$ cat src/rtl/video_sync_gen.sv
// ---------------------------------------------------------------------------
// video_sync_gen
//
// Character-granular timing generator for the 800x600@60 Hz output path.
// One char_clock = 8 pixels. The horizontal and vertical counters step
// through a full frame, including the blanking positions. Two decodes come
// with the counters:
//   - pre_visible / frame_tick are registered from the next-state counters,
//     so they describe the counter values present in the same cycle.
//   - hsync / vsync are registered from the current counters, so they are
//     one clock late. This matches the render stage's registered colour
//     output.
// Every output comes straight from a flop. vsync also clocks downstream
// motion logic, so it must never glitch.
//
// This block has no handshake. The outputs are a free-running stream that
// is valid on every clock once reset has been sampled.
//
// Ports:
//   char_clock   in   character clock, the only clock
//   reset        in   synchronous, active-high reset
//   char_count   out  [7:0]  horizontal character position, 0..H_TOTAL-1
//   line_count   out  [11:0] vertical line position, 0..V_TOTAL-1
//   pre_visible  out  current (char_count, line_count) is in the active area
//   hsync        out  horizontal sync, one clock behind the counters
//   vsync        out  vertical sync, one clock behind the counters
//   frame_tick   out  one-clock pulse while the counters are at (0,0)
// ---------------------------------------------------------------------------
module video_sync_gen #(
    parameter int   H_VISIBLE  = 100,
    parameter int   H_FRONT    = 5,
    parameter int   H_SYNC     = 16,
    parameter int   H_BACK     = 11,
    parameter int   V_VISIBLE  = 600,
    parameter int   V_FRONT    = 1,
    parameter int   V_SYNC     = 4,
    parameter int   V_BACK     = 23,
    parameter logic H_SYNC_POL = 1'b1,
    parameter logic V_SYNC_POL = 1'b1
) (
    input  logic        char_clock,
    input  logic        reset,
    output logic [7:0]  char_count,
    output logic [11:0] line_count,
    output logic        pre_visible,
    output logic        hsync,
    output logic        vsync,
    output logic        frame_tick
);

    localparam int H_TOTAL = H_VISIBLE + H_FRONT + H_SYNC + H_BACK;
    localparam int V_TOTAL = V_VISIBLE + V_FRONT + V_SYNC + V_BACK;

    // Counter-width constants. The elaboration checks below make sure
    // these casts never truncate.
    localparam logic [7:0]  H_MAX      = 8'(H_TOTAL - 1);
    localparam logic [7:0]  H_VIS      = 8'(H_VISIBLE);
    localparam logic [7:0]  H_SYNC_BEG = 8'(H_VISIBLE + H_FRONT);
    localparam logic [7:0]  H_SYNC_END = 8'(H_VISIBLE + H_FRONT + H_SYNC - 1);
    localparam logic [11:0] V_MAX      = 12'(V_TOTAL - 1);
    localparam logic [11:0] V_VIS      = 12'(V_VISIBLE);
    localparam logic [11:0] V_SYNC_BEG = 12'(V_VISIBLE + V_FRONT);
    localparam logic [11:0] V_SYNC_END = 12'(V_VISIBLE + V_FRONT + V_SYNC - 1);

    // Elaboration-time guards on the geometry.
    if (H_TOTAL > 256) begin : g_bad_h_total
        $error("video_sync_gen: H_TOTAL exceeds the 8-bit char_count range");
    end
    if (V_TOTAL > 4096) begin : g_bad_v_total
        $error("video_sync_gen: V_TOTAL exceeds the 12-bit line_count range");
    end
    if (H_FRONT < 1 || H_SYNC < 1 || H_BACK < 1) begin : g_bad_h_porch
        $error("video_sync_gen: horizontal porch/sync widths must be non-zero");
    end
    if (V_FRONT < 1 || V_SYNC < 1 || V_BACK < 1) begin : g_bad_v_porch
        $error("video_sync_gen: vertical porch/sync widths must be non-zero");
    end

    logic        h_wrap;
    logic [7:0]  char_next;
    logic [11:0] line_next;
    logic        pre_visible_next;
    logic        frame_tick_next;
    logic        hsync_active;
    logic        vsync_active;

    always_comb begin
        h_wrap           = (char_count == H_MAX);
        char_next        = char_count + 8'd1;
        line_next        = line_count;
        pre_visible_next = 1'b0;
        frame_tick_next  = 1'b0;
        hsync_active     = 1'b0;
        vsync_active     = 1'b0;

        if (h_wrap) begin
            char_next = '0;
            // The line only advances on the horizontal wrap. At the last
            // line, both counters wrap together and land on (0,0).
            if (line_count == V_MAX) begin
                line_next = '0;
            end else begin
                line_next = line_count + 12'd1;
            end
        end

        // Decoded from the next-state counters so that, once registered,
        // each flag lines up with the counters it describes.
        pre_visible_next = (char_next < H_VIS) && (line_next < V_VIS);
        frame_tick_next  = (char_next == '0) && (line_next == '0);

        // Decoded from the current counters. This makes the registered sync
        // one clock late, which matches the render stage's output register.
        hsync_active = (char_count >= H_SYNC_BEG) && (char_count <= H_SYNC_END);
        vsync_active = (line_count >= V_SYNC_BEG) && (line_count <= V_SYNC_END);
    end

    always_ff @(posedge char_clock) begin
        if (reset) begin
            // Park on the last blanking position. The first clock after
            // release then lands cleanly on (0,0).
            char_count  <= H_MAX;
            line_count  <= V_MAX;
            pre_visible <= 1'b0;
            frame_tick  <= 1'b0;
            hsync       <= ~H_SYNC_POL;
            vsync       <= ~V_SYNC_POL;
        end else begin
            char_count  <= char_next;
            line_count  <= line_next;
            pre_visible <= pre_visible_next;
            frame_tick  <= frame_tick_next;
            hsync       <= hsync_active ? H_SYNC_POL : ~H_SYNC_POL;
            vsync       <= vsync_active ? V_SYNC_POL : ~V_SYNC_POL;
        end
    end

endmodule

$ cat config.mk
export PLATFORM = ihp-sg13g2
export DESIGN_NAME = video_sync_gen
export DESIGN_NICKNAME = d
export VERILOG_FILES = /design/src/rtl/video_sync_gen.sv
export SDC_FILE = /design/constraint.sdc
export NUM_CORES = 1
export LEC_CHECK = 0
export BUFFER_PORTS_ARGS = -buffer_cell sg13g2_buf_2
export CORE_MARGIN = 20
export CORE_UTILIZATION = 62
export CTS_BUF_LIST = sg13g2_buf_4 sg13g2_buf_8
export CTS_CLUSTER_DIAMETER = 50
export CTS_CLUSTER_SIZE = 4
export DETAILED_ROUTE_END_ITERATION = 8
export PLACE_DENSITY = 0.95
export SLEW_MARGIN = 25
export SYNTH_ARGS = -nofsm -noshare
export SYNTH_HDL_FRONTEND = slang
export SYNTH_SLANG_ARGS = --single-unit
$ cat constraint.sdc
create_clock -name char_clock -period 2.6 [get_ports char_clock]
set_input_delay 0.13 -clock char_clock [delete_from_list [all_inputs] [get_ports char_clock]]
set_output_delay 0.13 -clock char_clock [all_outputs]
set_load 0.02 [all_outputs]
$ cat ihp-sg13g2_excerpts/config.mk
# Excerpt of ihp-sg13g2/config.mk
# The design's config.mk overrides what is set with ?=.
export DONT_USE_CELLS += \
sg13g2_lgcp_1 \
sg13g2_sighold \
sg13g2_slgcp_1 \
sg13g2_dfrbp_2
export IO_PLACER_V ?= Metal2
export IO_PLACER_H ?= Metal3
export CORE_MARGIN ?= 17.5
export PLACE_DENSITY ?= 0.65
export MIN_ROUTING_LAYER    ?= Metal2
export MAX_ROUTING_LAYER    ?= Metal5
$ cat ihp-sg13g2_excerpts/tech.lef
# Excerpt of ihp-sg13g2/lef/sg13g2_tech.lef
LAYER Metal2
  TYPE ROUTING ;
  DIRECTION VERTICAL ;
  PITCH 0.48 ;
  WIDTH 0.20 ;
END Metal2
LAYER Metal3
  TYPE ROUTING ;
  DIRECTION HORIZONTAL ;
  PITCH 0.42 ;
  WIDTH 0.20 ;
END Metal3
LAYER Metal4
  TYPE ROUTING ;
  DIRECTION VERTICAL ;
  PITCH 0.48 ;
  WIDTH 0.20 ;
END Metal4
LAYER Metal5
  TYPE ROUTING ;
  DIRECTION HORIZONTAL ;
  PITCH 0.42 ;
  WIDTH 0.20 ;
END Metal5
# Excerpt of ihp-sg13g2/lef/sg13g2_stdcell.lef
SITE CoreSite
  CLASS CORE ;
  SIZE 0.48 BY 3.78 ;
END CoreSite
$ cat ihp-sg13g2_excerpts/setRC.tcl
# Excerpt of ihp-sg13g2/setRC.tcl
# kohm/um and pF/um, for estimates until the routed wires are extracted.
set_layer_rc -layer Metal2 -resistance 2.53519E-03 -capacitance 1.69121E-04
set_layer_rc -layer Metal3 -resistance 1.54329E-03 -capacitance 1.82832E-04
set_layer_rc -layer Metal4 -resistance 6.31424E-04 -capacitance 1.66454E-04
set_layer_rc -layer Metal5 -resistance 6.84051E-04 -capacitance 8.57431E-05
set_wire_rc -signal -resistance 2.07259E-03 -capacitance 1.73072E-04
set_wire_rc -clock -resistance 2.48603E-03 -capacitance 1.44812E-04
$ cat ihp-sg13g2_excerpts/cells.lib
/* Parts of the Liberty data used for synthesis and timing (excerpt, values as in the source). It
   holds, for a selection of cell families, the type with the most total area after synthesis of run
   1. Some cells of the worst setup path after layout of run 1 are included. Delay tables are given
   for some arcs of that path, cut to the rows and columns near its slews and loads. Other cells,
   attributes and tables are omitted. */
/* ihp-sg13g2/lib/sg13g2_stdcell_typ_1p20V_25C.lib */
library (sg13g2_stdcell_typ_1p20V_25C) {
  delay_model : table_lookup;
  capacitive_load_unit (1,pf);
  leakage_power_unit : "1pW";
  time_unit : "1ns";
  voltage_unit : "1V";
  nom_temperature : 25;
  nom_voltage : 1.2;
  operating_conditions (sg13g2_stdcell_typ_1p20V_25C) {
    process : 1;
    temperature : 25;
    voltage : 1.2;
  }
  lu_table_template (TIMING_DELAY_7x7ds1) {
    variable_1 : input_net_transition;
    variable_2 : total_output_net_capacitance;
  }
  cell (sg13g2_buf_1) {
    area : 7.2576;
    pin (X) {
      direction : "output";
      function : "A";
      timing () {
        related_pin : "A";
        timing_sense : positive_unate;
        timing_type : combinational;
        cell_fall (TIMING_DELAY_7x7ds1) {
          index_1 ("0.0186, 0.0966");
          index_2 ("0.001, 0.0234, 0.039");
          values ( \
            "0.0526983, 0.107891, 0.142774", \
            "0.0854813, 0.142136, 0.177085" \
          );
        }
      }
    }
    pin (A) {
      direction : "input";
      capacitance : 0.00226339;
      rise_capacitance : 0.00229273;
      fall_capacitance : 0.00223405;
    }
  }
  cell (sg13g2_dfrbpq_1) {
    area : 48.9888;
    cell_leakage_power : 510.516;
    pin (Q) {
      direction : "output";
      function : "IQ";
      timing () {
        related_pin : "CLK";
        timing_sense : non_unate;
        timing_type : rising_edge;
        cell_fall (TIMING_DELAY_7x7ds1) {
          index_1 ("0.0186, 0.0966, 0.174");
          index_2 ("0.001, 0.0234, 0.039");
          values ( \
            "0.154285, 0.209118, 0.243731", \
            "0.191894, 0.246853, 0.281603", \
            "0.217177, 0.272107, 0.306819" \
          );
        }
      }
    }
    pin (CLK) {
      direction : "input";
      capacitance : 0.00276968;
      rise_capacitance : 0.00296935;
      fall_capacitance : 0.00253673;
    }
    pin (D) {
      direction : "input";
      capacitance : 0.00141962;
      rise_capacitance : 0.00140953;
      fall_capacitance : 0.00142972;
    }
    pin (RESET_B) {
      direction : "input";
      capacitance : 0.00508666;
      rise_capacitance : 0.00509659;
      fall_capacitance : 0.00507838;
    }
    ff (IQ,IQN) {
      clear : "RESET_B'";
      clocked_on : "CLK";
      next_state : "D";
    }
  }
  cell (sg13g2_nand2_1) {
    area : 7.2576;
    cell_leakage_power : 81.2456;
    pin (Y) {
      direction : "output";
      function : "!(A*B)";
    }
    pin (A) {
      direction : "input";
      capacitance : 0.00288593;
      rise_capacitance : 0.00292764;
      fall_capacitance : 0.00284422;
    }
    pin (B) {
      direction : "input";
      capacitance : 0.00297812;
      rise_capacitance : 0.00309603;
      fall_capacitance : 0.0028602;
    }
  }
  cell (sg13g2_nand4_1) {
    area : 10.8864;
    pin (Y) {
      direction : "output";
      function : "!(A*B*C*D)";
      timing () {
        related_pin : "D";
        timing_sense : negative_unate;
        timing_type : combinational;
        cell_fall (TIMING_DELAY_7x7ds1) {
          index_1 ("0.3294, 0.6408");
          index_2 ("0.001, 0.0234");
          values ( \
            "0.15249, 0.354015", \
            "0.187634, 0.422377" \
          );
        }
      }
    }
    pin (A) {
      direction : "input";
      capacitance : 0.00287103;
      rise_capacitance : 0.00290247;
      fall_capacitance : 0.00283958;
    }
    pin (B) {
      direction : "input";
      capacitance : 0.00301034;
      rise_capacitance : 0.00310698;
      fall_capacitance : 0.00291369;
    }
    pin (C) {
      direction : "input";
      capacitance : 0.00302907;
      rise_capacitance : 0.00313842;
      fall_capacitance : 0.00291972;
    }
    pin (D) {
      direction : "input";
      capacitance : 0.00299934;
      rise_capacitance : 0.00312127;
      fall_capacitance : 0.00287742;
    }
  }
  cell (sg13g2_nor2_1) {
    area : 7.2576;
    cell_leakage_power : 82.9235;
    pin (Y) {
      direction : "output";
      function : "!(A+B)";
    }
    pin (A) {
      direction : "input";
      capacitance : 0.00304068;
      rise_capacitance : 0.00301218;
      fall_capacitance : 0.00306918;
    }
    pin (B) {
      direction : "input";
      capacitance : 0.00291906;
      rise_capacitance : 0.00299277;
      fall_capacitance : 0.00284534;
    }
  }
  cell (sg13g2_nor4_1) {
    area : 10.8864;
    pin (Y) {
      direction : "output";
      function : "!(A+B+C+D)";
      timing () {
        related_pin : "D";
        timing_sense : negative_unate;
        timing_type : combinational;
        cell_rise (TIMING_DELAY_7x7ds1) {
          index_1 ("0.0186, 0.0966, 0.174");
          index_2 ("0.001, 0.0234");
          values ( \
            "0.0712824, 0.340684", \
            "0.0957404, 0.36616", \
            "0.114737, 0.393262" \
          );
        }
      }
    }
    pin (A) {
      direction : "input";
      capacitance : 0.00298675;
      rise_capacitance : 0.0029524;
      fall_capacitance : 0.00302109;
    }
    pin (B) {
      direction : "input";
      capacitance : 0.003003;
      rise_capacitance : 0.00299387;
      fall_capacitance : 0.00301212;
    }
    pin (C) {
      direction : "input";
      capacitance : 0.00297233;
      rise_capacitance : 0.00298617;
      fall_capacitance : 0.00295848;
    }
    pin (D) {
      direction : "input";
      capacitance : 0.00283259;
      rise_capacitance : 0.00292446;
      fall_capacitance : 0.00274073;
    }
  }
  cell (sg13g2_nor4_2) {
    area : 21.7728;
    pin (Y) {
      direction : "output";
      function : "!(A+B+C+D)";
      timing () {
        related_pin : "C";
        timing_sense : negative_unate;
        timing_type : combinational;
        cell_rise (TIMING_DELAY_7x7ds1) {
          index_1 ("0.0966, 0.174");
          index_2 ("0.001, 0.0468");
          values ( \
            "0.115165, 0.392629", \
            "0.13108, 0.416917" \
          );
        }
      }
    }
    pin (A) {
      direction : "input";
      capacitance : 0.00575888;
      rise_capacitance : 0.00569235;
      fall_capacitance : 0.0058254;
    }
    pin (B) {
      direction : "input";
      capacitance : 0.00571716;
      rise_capacitance : 0.00569981;
      fall_capacitance : 0.0057345;
    }
    pin (C) {
      direction : "input";
      capacitance : 0.00567206;
      rise_capacitance : 0.00570015;
      fall_capacitance : 0.00564397;
    }
    pin (D) {
      direction : "input";
      capacitance : 0.00553397;
      rise_capacitance : 0.00571868;
      fall_capacitance : 0.00534926;
    }
  }
  cell (sg13g2_or3_1) {
    area : 12.7008;
    pin (X) {
      direction : "output";
      function : "(A+B+C)";
      timing () {
        related_pin : "A";
        timing_sense : positive_unate;
        timing_type : combinational;
        cell_fall (TIMING_DELAY_7x7ds1) {
          index_1 ("0.0186, 0.0966, 0.174");
          index_2 ("0.001, 0.0234");
          values ( \
            "0.132965, 0.207909", \
            "0.159973, 0.235072", \
            "0.178827, 0.255109" \
          );
        }
      }
    }
    pin (A) {
      direction : "input";
      capacitance : 0.00259423;
      rise_capacitance : 0.00260481;
      fall_capacitance : 0.00258366;
    }
    pin (B) {
      direction : "input";
      capacitance : 0.00252763;
      rise_capacitance : 0.00256438;
      fall_capacitance : 0.00249088;
    }
    pin (C) {
      direction : "input";
      capacitance : 0.00240308;
      rise_capacitance : 0.00249939;
      fall_capacitance : 0.00230678;
    }
  }
  cell (sg13g2_xnor2_1) {
    area : 14.5152;
    cell_leakage_power : 194.767;
    pin (Y) {
      direction : "output";
      function : "!(A^B)";
      timing () {
        related_pin : "B";
        timing_sense : non_unate;
        timing_type : combinational;
        cell_rise (TIMING_DELAY_7x7ds1) {
          index_1 ("0.174, 0.3294, 0.6408");
          index_2 ("0.001, 0.0234");
          values ( \
            "0.0931871, 0.250497", \
            "0.117208, 0.310498", \
            "0.149833, 0.402467" \
          );
        }
      }
    }
    pin (A) {
      direction : "input";
      capacitance : 0.00562179;
      rise_capacitance : 0.00565498;
      fall_capacitance : 0.0055886;
    }
    pin (B) {
      direction : "input";
      capacitance : 0.00508831;
      rise_capacitance : 0.00510961;
      fall_capacitance : 0.00506701;
    }
  }
}
== Word level (Yosys, flattened, before mapping) ==
Index checks and enable logic that the tools add are counted.

* Register bits after elaboration: 24
* Input bits: 2
* Output and inout port bits: 24
* Word-level logic and storage cells: 27

* $add $sub $neg: 2
* $lt $le $gt $ge: 6
* Eq/ne operators: 2
* Multiplexer cells: 5
* Reductions and logical operators: 6

{| class="wikitable"
|+ Operators by type and width
! cell !! number
|-
| two-way mux 12 bit || 2
|-
| adder 12 x 1 -> 12 bit, second input constant || 1
|-
| == test 12 x 10 -> 1 bit, second input constant || 1
|-
| >= comparator 12 x 10 -> 1 bit, second input constant || 1
|-
| <= comparator 12 x 10 -> 1 bit, second input constant || 1
|-
| zero test 12 bit || 1
|-
| less-than comparator 12 x 10 -> 1 bit, second input constant || 1
|-
| adder 8 x 1 -> 8 bit, second input constant || 1
|-
| == test 8 bit, second input constant || 1
|-
| >= comparator 8 x 7 -> 1 bit, second input constant || 1
|-
| <= comparator 8 x 7 -> 1 bit, second input constant || 1
|-
| zero test 8 bit || 1
|-
| less-than comparator 8 x 7 -> 1 bit, second input constant || 1
|-
| two-way mux 8 bit || 1
|-
| logical AND 1 bit || 4
|-
| two-way mux 1 bit || 2
|}

== Longest topological paths before layout ==
Gate-level depths: netlist of run 1.

* Depth in word-level cells: 5
* Mapped depth: 8
* Depth with buffers taken out: 6

== Worst setup path before layout of run 1 ==
No wires, ideal clock.

* Kind: flip-flop to flip-flop
* Start point: reg char_count[0]
* End point: reg frame_tick
* Setup time: 136 ps
* Arrival: 1273 ps
* Data required time: 2464 ps
* Setup slack: 1191 ps
* Cell stages (with the launch flop): 8
* Buffers on the path: 1
* Period minus slack after synthesis: 1409 ps
* Path through: dfrbpq_1 > and2_2 > buf_8 > nand4_1 > nor4_2 > mux2_1 > nand3_1 > nor4_2

* Word-level cells in the longest chain between the ends: 4
* Elaborated cells between the ends (all ways): 7
* Classes of those cells: add/sub: 1; eq/ne: 1; mux: 2; reduce/logical: 3

{| class="wikitable"
|+ RTL lines
! item !! line !! source
|-
| start: declaration || 43 || <nowiki>output logic [7:0] char_count,</nowiki>
|-
| start signal: assignment || 129 || <nowiki>char_count <= char_next;</nowiki>
|-
| adder 8 x 1 -> 8 bit or == test 8 bit (tied branches) || 89, 88 ||
|-
| two-way mux 8 bit or two-way mux 12 bit (tied branches) || 96 || <nowiki>if (h_wrap) begin</nowiki>
|-
| zero test 8 bit or zero test 12 bit (tied branches) || 110 || <nowiki>frame_tick_next = (char_next == '0) && (line_next == '0);</nowiki>
|-
| logical AND 1 bit (*) || 110 ||
|-
| end signal: assignment || 132 || <nowiki>frame_tick <= frame_tick_next;</nowiki>
|-
| end: declaration || 48 || <nowiki>output logic frame_tick</nowiki>
|}

Mark *: on every way between the ends. The rest lies on a longest branch, timed or not.
A chain may end at the register's enable or synchronous reset.

== Worst setup path in the final report of run 1 ==
* Start point: reg char_count[2]
* End point: reg frame_tick

The elaborated chain is that of the path after synthesis.

== Use of the excerpt's cells after synthesis of run 1 ==
{| class="wikitable"
|+ Instances and area
! library cell !! number !! area of all instances (µm²)
|-
| dfrbpq_1 || 24 || 1175.7
|-
| xnor2_1 || 11 || 159.7
|-
| nor2_1 || 20 || 145.2
|-
| nand2_1 || 15 || 108.9
|-
| nand4_1 || 6 || 65.3
|-
| nor4_2 || 3 || 65.3
|-
| nor4_1 || 4 || 43.5
|-
| or3_1 || 3 || 38.1
|-
| buf_1 || 2 || 14.5
|-
| types not in the excerpt (21) || 66 || 696.7
|-
| all cells || 154 || 2512.9
|}

== Cell delays on the worst setup path of the routed design of run 1 ==
Loads are pin plus wire capacitance. Wire resistance can move a delay away from a plain table lookup.

* Kind: flip-flop to flip-flop
* Clock arrival at the launching flip-flop: 0.1927 ns

{| class="wikitable"
|+ Arc by arc
! library cell !! arc !! edge in and out !! wire delay to the input (ns) !! slew at the input (ns) !! fanout !! load capacitance (pF) !! arc delay (ns) !! arrival at the output (ns)
|-
| dfrbpq_1 || CLK to Q || rise to fall || 0.0000 || 0.0433 || 2 || 0.0123 || 0.1938 || 0.3865
|-
| buf_1 || A to X || fall to fall || 0.0001 || 0.0461 || 8 || 0.0338 || 0.1430 || 0.5296
|-
| or3_1 || A to X || fall to fall || 0.0001 || 0.1100 || 3 || 0.0156 || 0.2123 || 0.7420
|-
| nor4_1 || D to Y || fall to rise || 0.0001 || 0.0733 || 3 || 0.0176 || 0.2888 || 1.0309
|-
| nand4_1 || D to Y || rise to fall || 0.0002 || 0.3413 || 2 || 0.0116 || 0.2495 || 1.2806
|-
| xnor2_1 || B to Y || fall to rise || 0.0001 || 0.1748 || 2 || 0.0114 || 0.1666 || 1.4474
|-
| nand4_1 || B to Y || rise to fall || 0.0002 || 0.1389 || 1 || 0.0087 || 0.1729 || 1.6205
|-
| nor4_2 || C to Y || fall to rise || 0.0001 || 0.1369 || 1 || 0.0022 || 0.1311 || 1.7517
|}

* Arrival: 1.7517 ns
* Data required time: 2.6571 ns
* Setup slack: 0.9054 ns

==> summary.md, run 1 <==
| Metric | Value |
|---|---|
| Synth area leader | dfrbpq_1 |
| FF-to-FF setup slack | 0.91 ns |
| Htree depth | 2 |
| # port buffers | 25 |
| Post-route minimum period | 1.69 ns |
| Tapcells | 0 |
| Cells after Synth | around 150 |
| WL Metal2 | 2510 um |
| CTS tree | done |
| Vias/cell | 5.86 |
| Final period utilization | 65.2% |
| Arr. time, crit path | 1.75 ns |
| Leakage | 0.0718 uW |
| Pins Over Slew Limit | 0 |
| Post-CTS sizing | 0 |
| Type of the worst min-delay path | in2reg |
| CTS Buf Count | 5 |
| DRT iter0 DRCs | 118 |
| Pin slew with the least headroom to its limit | 0.341 ns |
| Post-detail-place hpwl | about 3600 um |
| Clock sink count | 24 |
| Total die area | around 0.011 mm^2 |
| Ant. Diodes | 0 |
| Metal3 wire len | 1770 um |
| Gr ovfl total | 0 |
| Max Buffers Root-to-Sink | 2 |
| Seq/Total Area, Yosys | 46.8% |
| CP cell instances | buf_1, or3_1, nor4_1, nand4_1, xnor2_1, nand4_1, nor4_2 |
| Crit-path max cell delay | 0.29 ns |
| Layout Nets | 212 |
| Critical path's top delay family | simple AND/OR/NAND/NOR gates |
| Layout cell share with drive strength beyond 1 | 16.3% |
| DRC | 0 |
| DR WL Metal4 | 210 um |
| Initial antenna violation count | 0 |
| Max cap viols | 0 |
| Unrepaired setup endpoints after global routing | no |
| Worst Setup Path Type | reg2reg |
| Initial DRT Pass Iterations | 4 |
| Setup Buffers After CTS | 0 |
| Netlist cell types | 30 |
| Setup TNS | 0 ns |
| Area after DPL | 0.00287 mm^2 |
| Total Wirelength | roughly 4500 um |
| Final Hold Fails | 0 |
| Worst setup EP type | flop |
| Status | finished clean |
| Crit path top cell by count | nand4_1 |
| Bufs and invs on worst path | 1 |
| WL per Instance | 21.6 um |
| Global-route wire length before repair | 7140 um |
| Worst r2r path cells | 7 |
| Yosys warns | 1 |
| Top_reg_cell synth | dfrbpq_1 |
| Setup Skew | about 0.0025 ns |
| Slew HR | 86.4% |
| Main area contributors after synthesis | dfrbpq_1 47%, xnor2_1 6.4%, nor2_1 5.8% |
| Hold Path Sink | char_count[4]$_SDFF_PP0_ |
| Top cell type's share of synthesized area | 46.8% |
| Netlist Area Pre-Place | 0.00251 mm^2 |
| Worst r2r dst | frame_tick$_SDFF_PP0_ |
| Final ANT Viol Nets | 0 |
| Initial Utilization | 65.6% |
| Min-Delay Path Depth | 2 |
| Filler cell count | 167 |
| Core Area | 0.00383 mm^2 |
| Number of setup violations in the final report | 0 |
| PwrDens | roughly 320 mW/mm^2 |
| Die Wd | 104 um |
| Die Y-Extent | about 100 um |
| Total Routing Usage GR | 6.03% |
| Number of max-fanout violations in the final report | 0 |
| Vias in the first global route | 1,114 |
| Achievable Freq | 590 MHz |
| Reg clk slew, reported paths | 0.04 ns |
| Cts hold-fix bufs | 0 |
| VDD IR max | about 0.0022 V |
| Syn avg cell area | between 15 and 20 um^2 |
| Largest net degree at the start of global routing | 9 |
| Via count | ~1,200 |
| CP max stage cell | nor4_1 |
| Fin area | 0.00295 mm^2 |
| Worst r2r src | char_count[2]$_SDFF_PP0_ |
| GPL Wtd Cong | 0.489 |
| Crit path required time | around 2.7 ns |
| Most instantiated cells after synthesis | 24 x dfrbpq_1, 20 x nor2_1, 15 x nand2_1 |
| CP Max Fanout | 8 |
| Area growth syn-to-layout | 17.3% |
| Clk root buf | buf_4 |
| Skew-Pair Late Insertion Delay | 0.19 ns |
| Number of I/O pins | 26 |
| Hold_sp | reset |
| Top-count cell post-synth | dfrbpq_1 |
| Startpoint types | flop |
| Synth Register Bits | 24 |
| Row count | 16 |
==> cell usage in the layout (no fill, tap or decap), drive strengths merged, types with 7 or more instances in the layout <==
| master | instances |
|---|---|
| nor4 | 7 |
| nand3 | 8 |
| nor2 | 20 |
| o21ai | 10 |
| xor2 | 7 |
| nor3 | 7 |
| xnor2 | 11 |
| nand2 | 15 |
| dfrbpq | 24 |
| tiehi | 24 |
| buf | 36 |
==> per-stage QoR <==
stage,util [%],power [uW],hold WS [ns],setup WS [ns],std cells
floorplan,-,738,0.189,1.19,177
global route,76.9,983,0.106,0.798,208
CTS,76.9,944,0.0995,0.958,208
finish,76.9,941,0.0983,0.905,208
detailed placement,75.0,801,0.304,0.972,203
global placement,75.0,791,0.294,1.04,203
==> per-layer routing <==
layer / vias up / GRT usage [%] / part of all wire [%]
Metal1: 637 / - / -
Metal2: 533 / 17.3 / 56
Metal3: 48 / 8.11 / 39
Metal4: 0 / 0 / 4.7
Metal5: - / 0 / 0
==> power by group <==
group          switching (uW)  internal [uW]  total, uW
sequential               35.3            543        578
clock                    73.9           70.8        145
combinational             132           86.6        218
==> state kept, by name, summed over array words and instances, names as in the netlist <==
register and count:
line_count 12, hsync 1, char_count 8, frame_tick 1
vsync 1, pre_visible 1
==> worst register-to-register path, stage by stage, from the launching register on <==
cell and delay, ns:
dfrbpq_1 0.19, buf_1 0.14, or3_1 0.21, nor4_1 0.29
nand4_1 0.25, xnor2_1 0.17, nand4_1 0.17, nor4_2 0.13
==> cell type report <==
| type | instances | area, um^2 | area share, % |
|---|---|---|---|
| clock buffers | 5 | 72.6 | 2.46 |
| inverters | 6 | 32.7 | 1.11 |
| multi-input cells | 118 | 1220 | 41.4 |
| flip-flops and latches | 24 | 1180 | 39.9 |
| tie cells | 24 | 174 | 5.91 |
| repair buffers | 31 | 270 | 9.17 |
==> worst max path at each step <==
stage	cells past startpoint	startpoint	to
6_report	7	char_count[2]$_SDFF_PP0_	frame_tick$_SDFF_PP0_
5_1_grt	7	char_count[2]$_SDFF_PP0_	frame_tick$_SDFF_PP0_
4_1_cts	7	char_count[2]$_SDFF_PP0_	frame_tick$_SDFF_PP0_
3_5_place_dp	7	char_count[2]$_SDFF_PP0_	frame_tick$_SDFF_PP0_
3_3_place_gp	7	char_count[2]$_SDFF_PP0_	frame_tick$_SDFF_PP0_
2_1_floorplan	7	char_count[0]$_SDFF_PP1_	frame_tick$_SDFF_PP0_
==> cell families after synthesis <==
family / synth area share [%]
mux: 0.722
buf+inv: 4.33
simple gates: 30.6
xor+xnor: 10.4
compound gates: 6.86
flops: 46.8
other cells: 0.289
No activity file was read; power rests on OpenSTA's default activity.
==> inputs of run 2 (changes only) <==
--- a/config.mk
+++ b/config.mk
@@ -7,12 +7,12 @@
 export LEC_CHECK = 0
 export BUFFER_PORTS_ARGS = -buffer_cell sg13g2_buf_2
 export CORE_MARGIN = 20
-export CORE_UTILIZATION = 62
+export CORE_UTILIZATION = 52
 export CTS_BUF_LIST = sg13g2_buf_4 sg13g2_buf_8
 export CTS_CLUSTER_DIAMETER = 50
 export CTS_CLUSTER_SIZE = 4
 export DETAILED_ROUTE_END_ITERATION = 8
-export PLACE_DENSITY = 0.95
+export PLACE_DENSITY = 0.9
 export SLEW_MARGIN = 25
 export SYNTH_ARGS = -nofsm -noshare
 export SYNTH_HDL_FRONTEND = slang
==> constraint.sdc (replaced) <==
create_clock -name char_clock -period 1.55 [get_ports char_clock]
set_input_delay 0.0775 -clock char_clock [delete_from_list [all_inputs] [get_ports char_clock]]
set_output_delay 0.0775 -clock char_clock [all_outputs]
set_load 0.02 [all_outputs]
==> run 2 against run 1 <==
Net effect: critical path depth down 1; largest cell class unchanged; maximum frequency rose by 14%; wire length up 6.2%; clock skew rose by 0.0012 ns; setup slack worse by 0.84 ns; count of clock-buffer cells in the layout stayed put; design area up 2.3%; via count is 3.7% higher; core utilization decreased by 9.0 points; sequential share of layout area down 0.89 points.
==> summary.md, run 2 (same netlist as run 1, synthesis figures left out) <==
| Metric | Value |
|---|---|
| Tapcells | 0 (unchanged) |
| Vias in the first global route | 1,142 (+2.5%) |
| Leakage | 0.102 uW (+42%) |
| Critical path's top delay family | simple AND/OR/NAND/NOR gates |
| Startpoint types | flop |
| DRT iter0 DRCs | 91 (-23%) |
| Top reg by flops | line_count |
| CP endpoint | pre_visible$_SDFF_PP0_ |
| Worst Setup Path Type | reg2reg |
| Ant. Diodes | 0 (unchanged) |
| Final core occ | 67.9% (-9.0 points) |
| Worst r2r path cells | 6 (-1) |
| Total Routing Usage GR | 5.66% (-0.37 points) |
| Setup TNS | 0 ns (unchanged) |
| Bufs and invs on worst path | 0 (-1) |
| Final period utilization | 95.7% (+31 points) |
| Number of I/O pins | 26 (unchanged) |
| Max cap viols | 0 (unchanged) |
| Cts hold-fix bufs | 0 (unchanged) |
| Final Hold Fails | 0 (unchanged) |
| Reg clk slew, reported paths | 0.04 ns (about the same) |
| Crit path required time | 1.60 ns (-1.06 ns) |
| Layout Nets | 221 (+4.2%) |
| Die Y-Extent | 110 um (+5.6%) |
| Htree depth | 2 (unchanged) |
| Skew-Pair Late Insertion Delay | 0.19 ns (about the same) |
| Number of setup violations in the final report | 0 (unchanged) |
| Total Wirelength | 4770 um (+6.2%) |
| Commonest non-fill, non-tap cell in the layout | buf_2 |
| Worst r2r src | line_count[8]$_SDFF_PP0_ |
| Initial Utilization | 56.6% (-9.0 points) |
| Slew HR | 90.0% (+3.6 points) |
| Final worst slack | 0.0661 ns (-0.839 ns) |
| DR WL Metal4 | 306 um (+46%) |
| CP Launch Point | line_count[8]$_SDFF_PP0_ |
| Clock sink count | 24 (unchanged) |
| CP cell instances | or4_1, nor4_1, and4_1, nand3b_1, a21oi_1, nor3_1 |
| Type of the worst min-delay path | in2reg |
| Max reg flops | 12 (unchanged) |
| Status | finished clean |
| CP Depth | 6 (-1) |
| Row count | 17 (+1) |
| WL per Instance | 22.0 um (+1.8%) |
| WL Metal2 | 2600 um (+3.5%) |
| VDD IR max | 0.00437 V (+100%) |
| Initial DRT Pass Iterations | 4 (unchanged) |
| Crit-path max cell delay | 0.32 ns (+0.03 ns) |
| Worst r2r dst | pre_visible$_SDFF_PP0_ |
| CTS tree | done |
| Layout cell share with drive strength beyond 1 | 16.1% (-0.22 points) |
| CP Max Fanout | 7 (-1) |
| Worst setup EP type | flop |
| Arr. time, crit path | 1.53 ns (-0.22 ns) |
| Post-detail-place hpwl | 3890 um (+6.8%) |
| Pre-CTS setup slack | 0.0846 ns (-0.887 ns) |
| Filler cell count | 223 (+34%) |
| Setup Skew | 0.00373 ns (+0.00121 ns) |
| DRC | 0 (unchanged) |
| GPL Wtd Cong | 0.490 (+0.27%) |
| Vias/cell | 5.82 (-0.61%) |
| Final ANT Viol Nets | 0 (unchanged) |
| Die Wd | 110 um (+5.6%) |
| Total die area | 0.0120 mm^2 (+12%) |
| PwrDens | 527 mW/mm^2 (+65%) |
| Achievable Freq | 674 MHz (+14%) |
| Global-route wire length before repair | 7550 um (+5.8%) |
| CP max stage cell | and4_1 |
| Area of the multi-input gates | 0.00122 mm^2 (unchanged) |
| Post-route minimum period | 1.48 ns (-0.211 ns) |
| Post-CTS sizing | 0 (unchanged) |
| Pin slew with the least headroom to its limit | 0.251 ns (-0.0905 ns) |
| Metal3 wire len | 1860 um (+5.0%) |
| FF-to-FF setup slack | 0.07 ns (-0.84 ns) |
| CTS Buf Count | 5 (unchanged) |
| Largest net degree at the start of global routing | 9 (unchanged) |
| Core Area | 0.00444 mm^2 (+16%) |
| Clk root buf | buf_4 |
| Largest registers | line_count: 12 flops, char_count: 8 flops |
| Area growth syn-to-layout | 19.9% |
| Commonest cells after routing, fill and taps aside | 26 x buf_2, 24 x dfrbpq_1, 24 x tiehi, 20 x nor2_1, 15 x nand2_1 |
| Via count | 1,263 (+3.7%) |
| Initial antenna violation count | 0 (unchanged) |
| Storage cell area | 0.00118 mm^2 (unchanged) |
| Max Buffers Root-to-Sink | 2 (unchanged) |
| Number of max-fanout violations in the final report | 0 (unchanged) |
| Gr ovfl total | 0 (unchanged) |
| WHS | 0.0597 ns (-0.0386 ns) |
| Pins Over Slew Limit | 0 (unchanged) |
| # port buffers | 25 (unchanged) |
[run 2: cell types whose count changed in the layout (fill, tap and decap cells not counted)]
cell / change
buf_1: +8
buf_2: +1
[run 2: stage by stage]
stage	cells	cell area, um^2	total power, uW
floorplan	177	2680	1240
global placement	210	2920	1330
detailed placement	210	2920	1350
CTS	215	3000	1590
global route	217	3010	1670
finish	217	3010	1590
[run 2: power by group]
| group | internal, uW | total (uW) | switching, uW |
|---|---|---|---|
| clock | 119 | 243 | 124 |
| combinational | 151 | 383 | 232 |
| sequential | 910 | 964 | 53.9 |
| total | 1180 | 1590 | 410 |
[run 2: worst min-delay path by stage]
stage	from	to	slack, ns	cells after the start
CTS	reset	line_count[2]$_SDFF_PP0_	0.05	2
global route	reset	line_count[2]$_SDFF_PP0_	0.04	2
floorplan	reset	char_count[2]$_SDFF_PP0_	0.14	1
finish	reset	line_count[2]$_SDFF_PP0_	0.06	2
detailed placement	reset	line_count[2]$_SDFF_PP0_	0.25	2
global placement	reset	line_count[2]$_SDFF_PP0_	0.25	2
[run 2: metal layers]
| metal | vias to the layer above | track usage (%) | part of all wire (%) |
|---|---|---|---|
| Metal1 | 655 | - | - |
| Metal2 | 546 | 16.1 | 54 |
| Metal3 | 60 | 7.68 | 39 |
| Metal4 | 2 | 0 | 6.4 |
| Metal5 | - | 0 | 0.084 |
[run 2: area by class of cell]
cell class / count / share of cell area [%]
multi-input combinational: 118 / 40.5
sequential: 24 / 39.0
timing repair buffer: 40 / 11.2
tie: 24 / 5.78
clock buffer: 5 / 2.41
inverter: 6 / 1.08
[run 2: timing repair]
item | CTS | global route
setup endpoints to repair | 0 | 1
setup buffers | 0 | 2
endpoints found under the hold margin | 0 | 0
==> inputs of run 3 (changes only) <==
--- a/config.mk
+++ b/config.mk
@@ -7,12 +7,13 @@
 export LEC_CHECK = 0
 export BUFFER_PORTS_ARGS = -buffer_cell sg13g2_buf_2
 export CORE_MARGIN = 20
-export CORE_UTILIZATION = 52
+export CORE_UTILIZATION = 57
 export CTS_BUF_LIST = sg13g2_buf_4 sg13g2_buf_8
 export CTS_CLUSTER_DIAMETER = 50
 export CTS_CLUSTER_SIZE = 4
 export DETAILED_ROUTE_END_ITERATION = 8
-export PLACE_DENSITY = 0.9
+export PLACE_DENSITY = 0.93
+export RECOVER_POWER = 50
 export SLEW_MARGIN = 25
 export SYNTH_ARGS = -nofsm -noshare
 export SYNTH_HDL_FRONTEND = slang
==> constraint.sdc (replaced) <==
create_clock -name char_clock -period 1.7 [get_ports char_clock]
set_input_delay 0.085 -clock char_clock [delete_from_list [all_inputs] [get_ports char_clock]]
set_output_delay 0.085 -clock char_clock [all_outputs]
set_load 0.02 [all_outputs]
==> run 3 against run 2 <==
Net effect: sequential power decreased by 8.8%; count of clock-buffer cells in the layout did not move; clock power is 6% lower; die area fell by 5.6%; design area decreased by 2.8%; largest cell class unchanged; critical path depth is 1 higher; global-route usage is 0.41 points higher.
==> summary.md, run 3 (same netlist as run 1, synthesis figures left out) <==
| Metric | Value |
|---|---|
| DRC | 0 (unchanged) |
| Final period utilization | 90.8% (-5.0 points) |
| Min-Delay Path Depth | 2 (unchanged) |
| Worst r2r path cells | 7 (+1) |
| GPL Wtd Cong | 0.493 (+0.47%) |
| Vias/cell | 5.80 (-0.33%) |
| Layout Nets | 215 (-2.7%) |
| Total Wirelength | 4600 um (-3.6%) |
| Area growth syn-to-layout | 16.5% |
| DP Cell Count | 206 (-1.9%) |
| Skew-Pair Late Insertion Delay | 0.19 ns (about the same) |
| Post-route minimum period | 1.54 ns (+0.0592 ns) |
| Commonest non-fill, non-tap cell in the layout | buf_1 |
| Storage cell area | 0.00118 mm^2 (unchanged) |
| Die Y-Extent | 106 um (-2.8%) |
| Metal3 wire len | 1930 um (+3.8%) |
| Arr. time, crit path | 1.60 ns (+0.07 ns) |
| Status | finished clean |
| CP cell instances | and2_2, buf_1, and4_1, nand4_1, o21ai_1, nand4_1, nor4_2 |
| Gr ovfl total | 0 (unchanged) |
| Clk pwr share | 15.9% (+0.6 points) |
| Number of max-fanout violations in the final report | 0 (unchanged) |
| Setup Buffers After CTS | 0 (unchanged) |
| Unrepaired setup endpoints after global routing | no |
| Initial DRT Pass Iterations | 4 (unchanged) |
| Ant. Diodes | 0 (unchanged) |
| Crit path required time | 1.76 ns (+0.16 ns) |
| Comb power frac | 23.0% (-1.1 points) |
| Area of the multi-input gates | 0.00122 mm^2 (unchanged) |
| Total die area | 0.0113 mm^2 (-5.6%) |
| Final Hold Fails | 0 (unchanged) |
| Via count | 1,224 (-3.1%) |
| Max reg flops | 12 (unchanged) |
| Number of I/O pins | 26 (unchanged) |
| DR WL Metal4 | 208 um (-32%) |
| WL Metal2 | 2460 um (-5.3%) |
| Commonest cells after routing, fill and taps aside | 31 x buf_1, 24 x dfrbpq_1, 24 x tiehi, 20 x nor2_1, 15 x nand2_1 |
| Type of the worst min-delay path | in2reg |
| Tapcells | 0 (unchanged) |
| Largest net degree at the start of global routing | 9 (unchanged) |
| Worst Setup Path Type | reg2reg |
| Post-CTS sizing | 0 (unchanged) |
| CP Max Fanout | 8 (+1) |
| Crit path top cell by count | nand4_1 |
| Global-route wire length before repair | 7440 um (-1.5%) |
| CP max stage cell | and4_1 |
| Top reg by flops | line_count |
| Filler cell count | 197 (-12%) |
| Initial Utilization | 63.2% (+6.6 points) |
| P_sw | 375 uW (-8.6%) |
| Switching Fraction | 26.1% (+0.28 points) |
| Post-detail-place hpwl | 3690 um (-5.1%) |
| Clk root buf | buf_4 |
| Total Routing Usage GR | 6.07% (+0.41 points) |
| CTS Buf Count | 5 (unchanged) |
| Pin slew with the least headroom to its limit | 0.284 ns (+0.0334 ns) |
| Cts hold-fix bufs | 0 (unchanged) |
| Reg clk slew, reported paths | 0.05 ns (about the same) |
| CTS tree | done |
| Largest registers | line_count: 12 flops, char_count: 8 flops |
| Leakage | 0.0776 uW (-24%) |
| Pins Over Slew Limit | 0 (unchanged) |
| Crit-path max cell delay | 0.27 ns (-0.05 ns) |
| Final ANT Viol Nets | 0 (unchanged) |
| Worst setup EP type | flop |
| # port buffers | 25 (unchanged) |
| Setup TNS | 0 ns (unchanged) |
| Slew HR | 88.7% (-1.3 points) |
| Initial antenna violation count | 0 (unchanged) |
| Max cap viols | 0 (unchanged) |
| Setup Skew | 0.00560 ns (+0.00187 ns) |
| Achievable Freq | 648 MHz (-3.8%) |
| Vias in the first global route | 1,197 (+4.8%) |
| Internal power | 1060 uW (-9.9%) |
| Number of cells in the finished layout apart from fillers | 211 (-2.8%) |
| Core Area | 0.00398 mm^2 (-10%) |
| DRT iter0 DRCs | 64 (-30%) |
| Htree depth | 2 (unchanged) |
| Die Wd | 106 um (-2.8%) |
| Number of setup violations in the final report | 0 (unchanged) |
| VDD IR max | 0.00185 V (-58%) |
| Row count | 16 (-1) |
| Startpoint types | flop |
| Seq pwr share | 61.1% (+0.5 points) |
| PwrDens | 491 mW/mm^2 (-6.9%) |
| Max Buffers Root-to-Sink | 2 (unchanged) |
| Clock sink count | 24 (unchanged) |
| Layout cell share with drive strength beyond 1 | 5.69% (-10 points) |
| WL per Instance | 21.8 um (-0.82%) |
## run 3: power by group through the flow
stage	sequential, uW	clock (uW)	combinational [uW]
after floorplan	921	0	208
after global routing	885	254	365
after detailed placement	888	0	340
after global placement	886	0	330
final	879	228	331
after CTS	879	235	341
## run 3: path summary, 6_finish.rpt
| path | start | end | slack [ns] |
|---|---|---|---|
| max | char_count[0]$_SDFF_PP1_ | frame_tick$_SDFF_PP0_ | 0.16 |
| min | reset | line_count[2]$_SDFF_PP0_ | 0.07 |
| max reg2reg | char_count[0]$_SDFF_PP1_ | frame_tick$_SDFF_PP0_ | 0.16 |
| min reg2reg | char_count[0]$_SDFF_PP1_ | char_count[0]$_SDFF_PP1_ | 0.33 |
## run 3: layout make-up
type                       count  share of cell area, %
clock buffer                   5                   2.48
inverter                       6                   1.12
multi-input combinational    118                   41.7
tie                           24                   5.95
sequential                    24                   40.1
timing repair buffer          34                   8.61
## run 3: metrics by stage
| stage | instance area [um^2] | hold slack [ns] | utilization (%) | power, uW | setup WS [ns] |
|---|---|---|---|---|---|
| after floorplan | 2680 | 0.144 | - | 1130 | 0.291 |
| after global placement | 2900 | 0.251 | 72.8 | 1220 | 0.240 |
| after detailed placement | 2900 | 0.258 | 72.8 | 1230 | 0.195 |
| after CTS | 2970 | 0.0561 | 74.6 | 1450 | 0.179 |
| after global routing | 2930 | 0.0638 | 73.6 | 1500 | 0.0407 |
| final | 2930 | 0.0661 | 73.6 | 1440 | 0.157 |
## run 3: worst max-delay path: cells and delay by family (launching register included)
family	cells	cell delay (ns)
AND/OR/NAND/NOR	5	0.92
flip-flops	1	0.24
buffers and inverters	1	0.17
AO/OA/AOI/OAI	1	0.09
## run 3: layer usage
layer   vias up  share of wire [%]  GRT usage (%)
Metal2      537                 53           16.7
Metal1      642                  -              -
Metal4        0                4.5          0.308
Metal5        -                  0              0
Metal3       45                 42           8.42
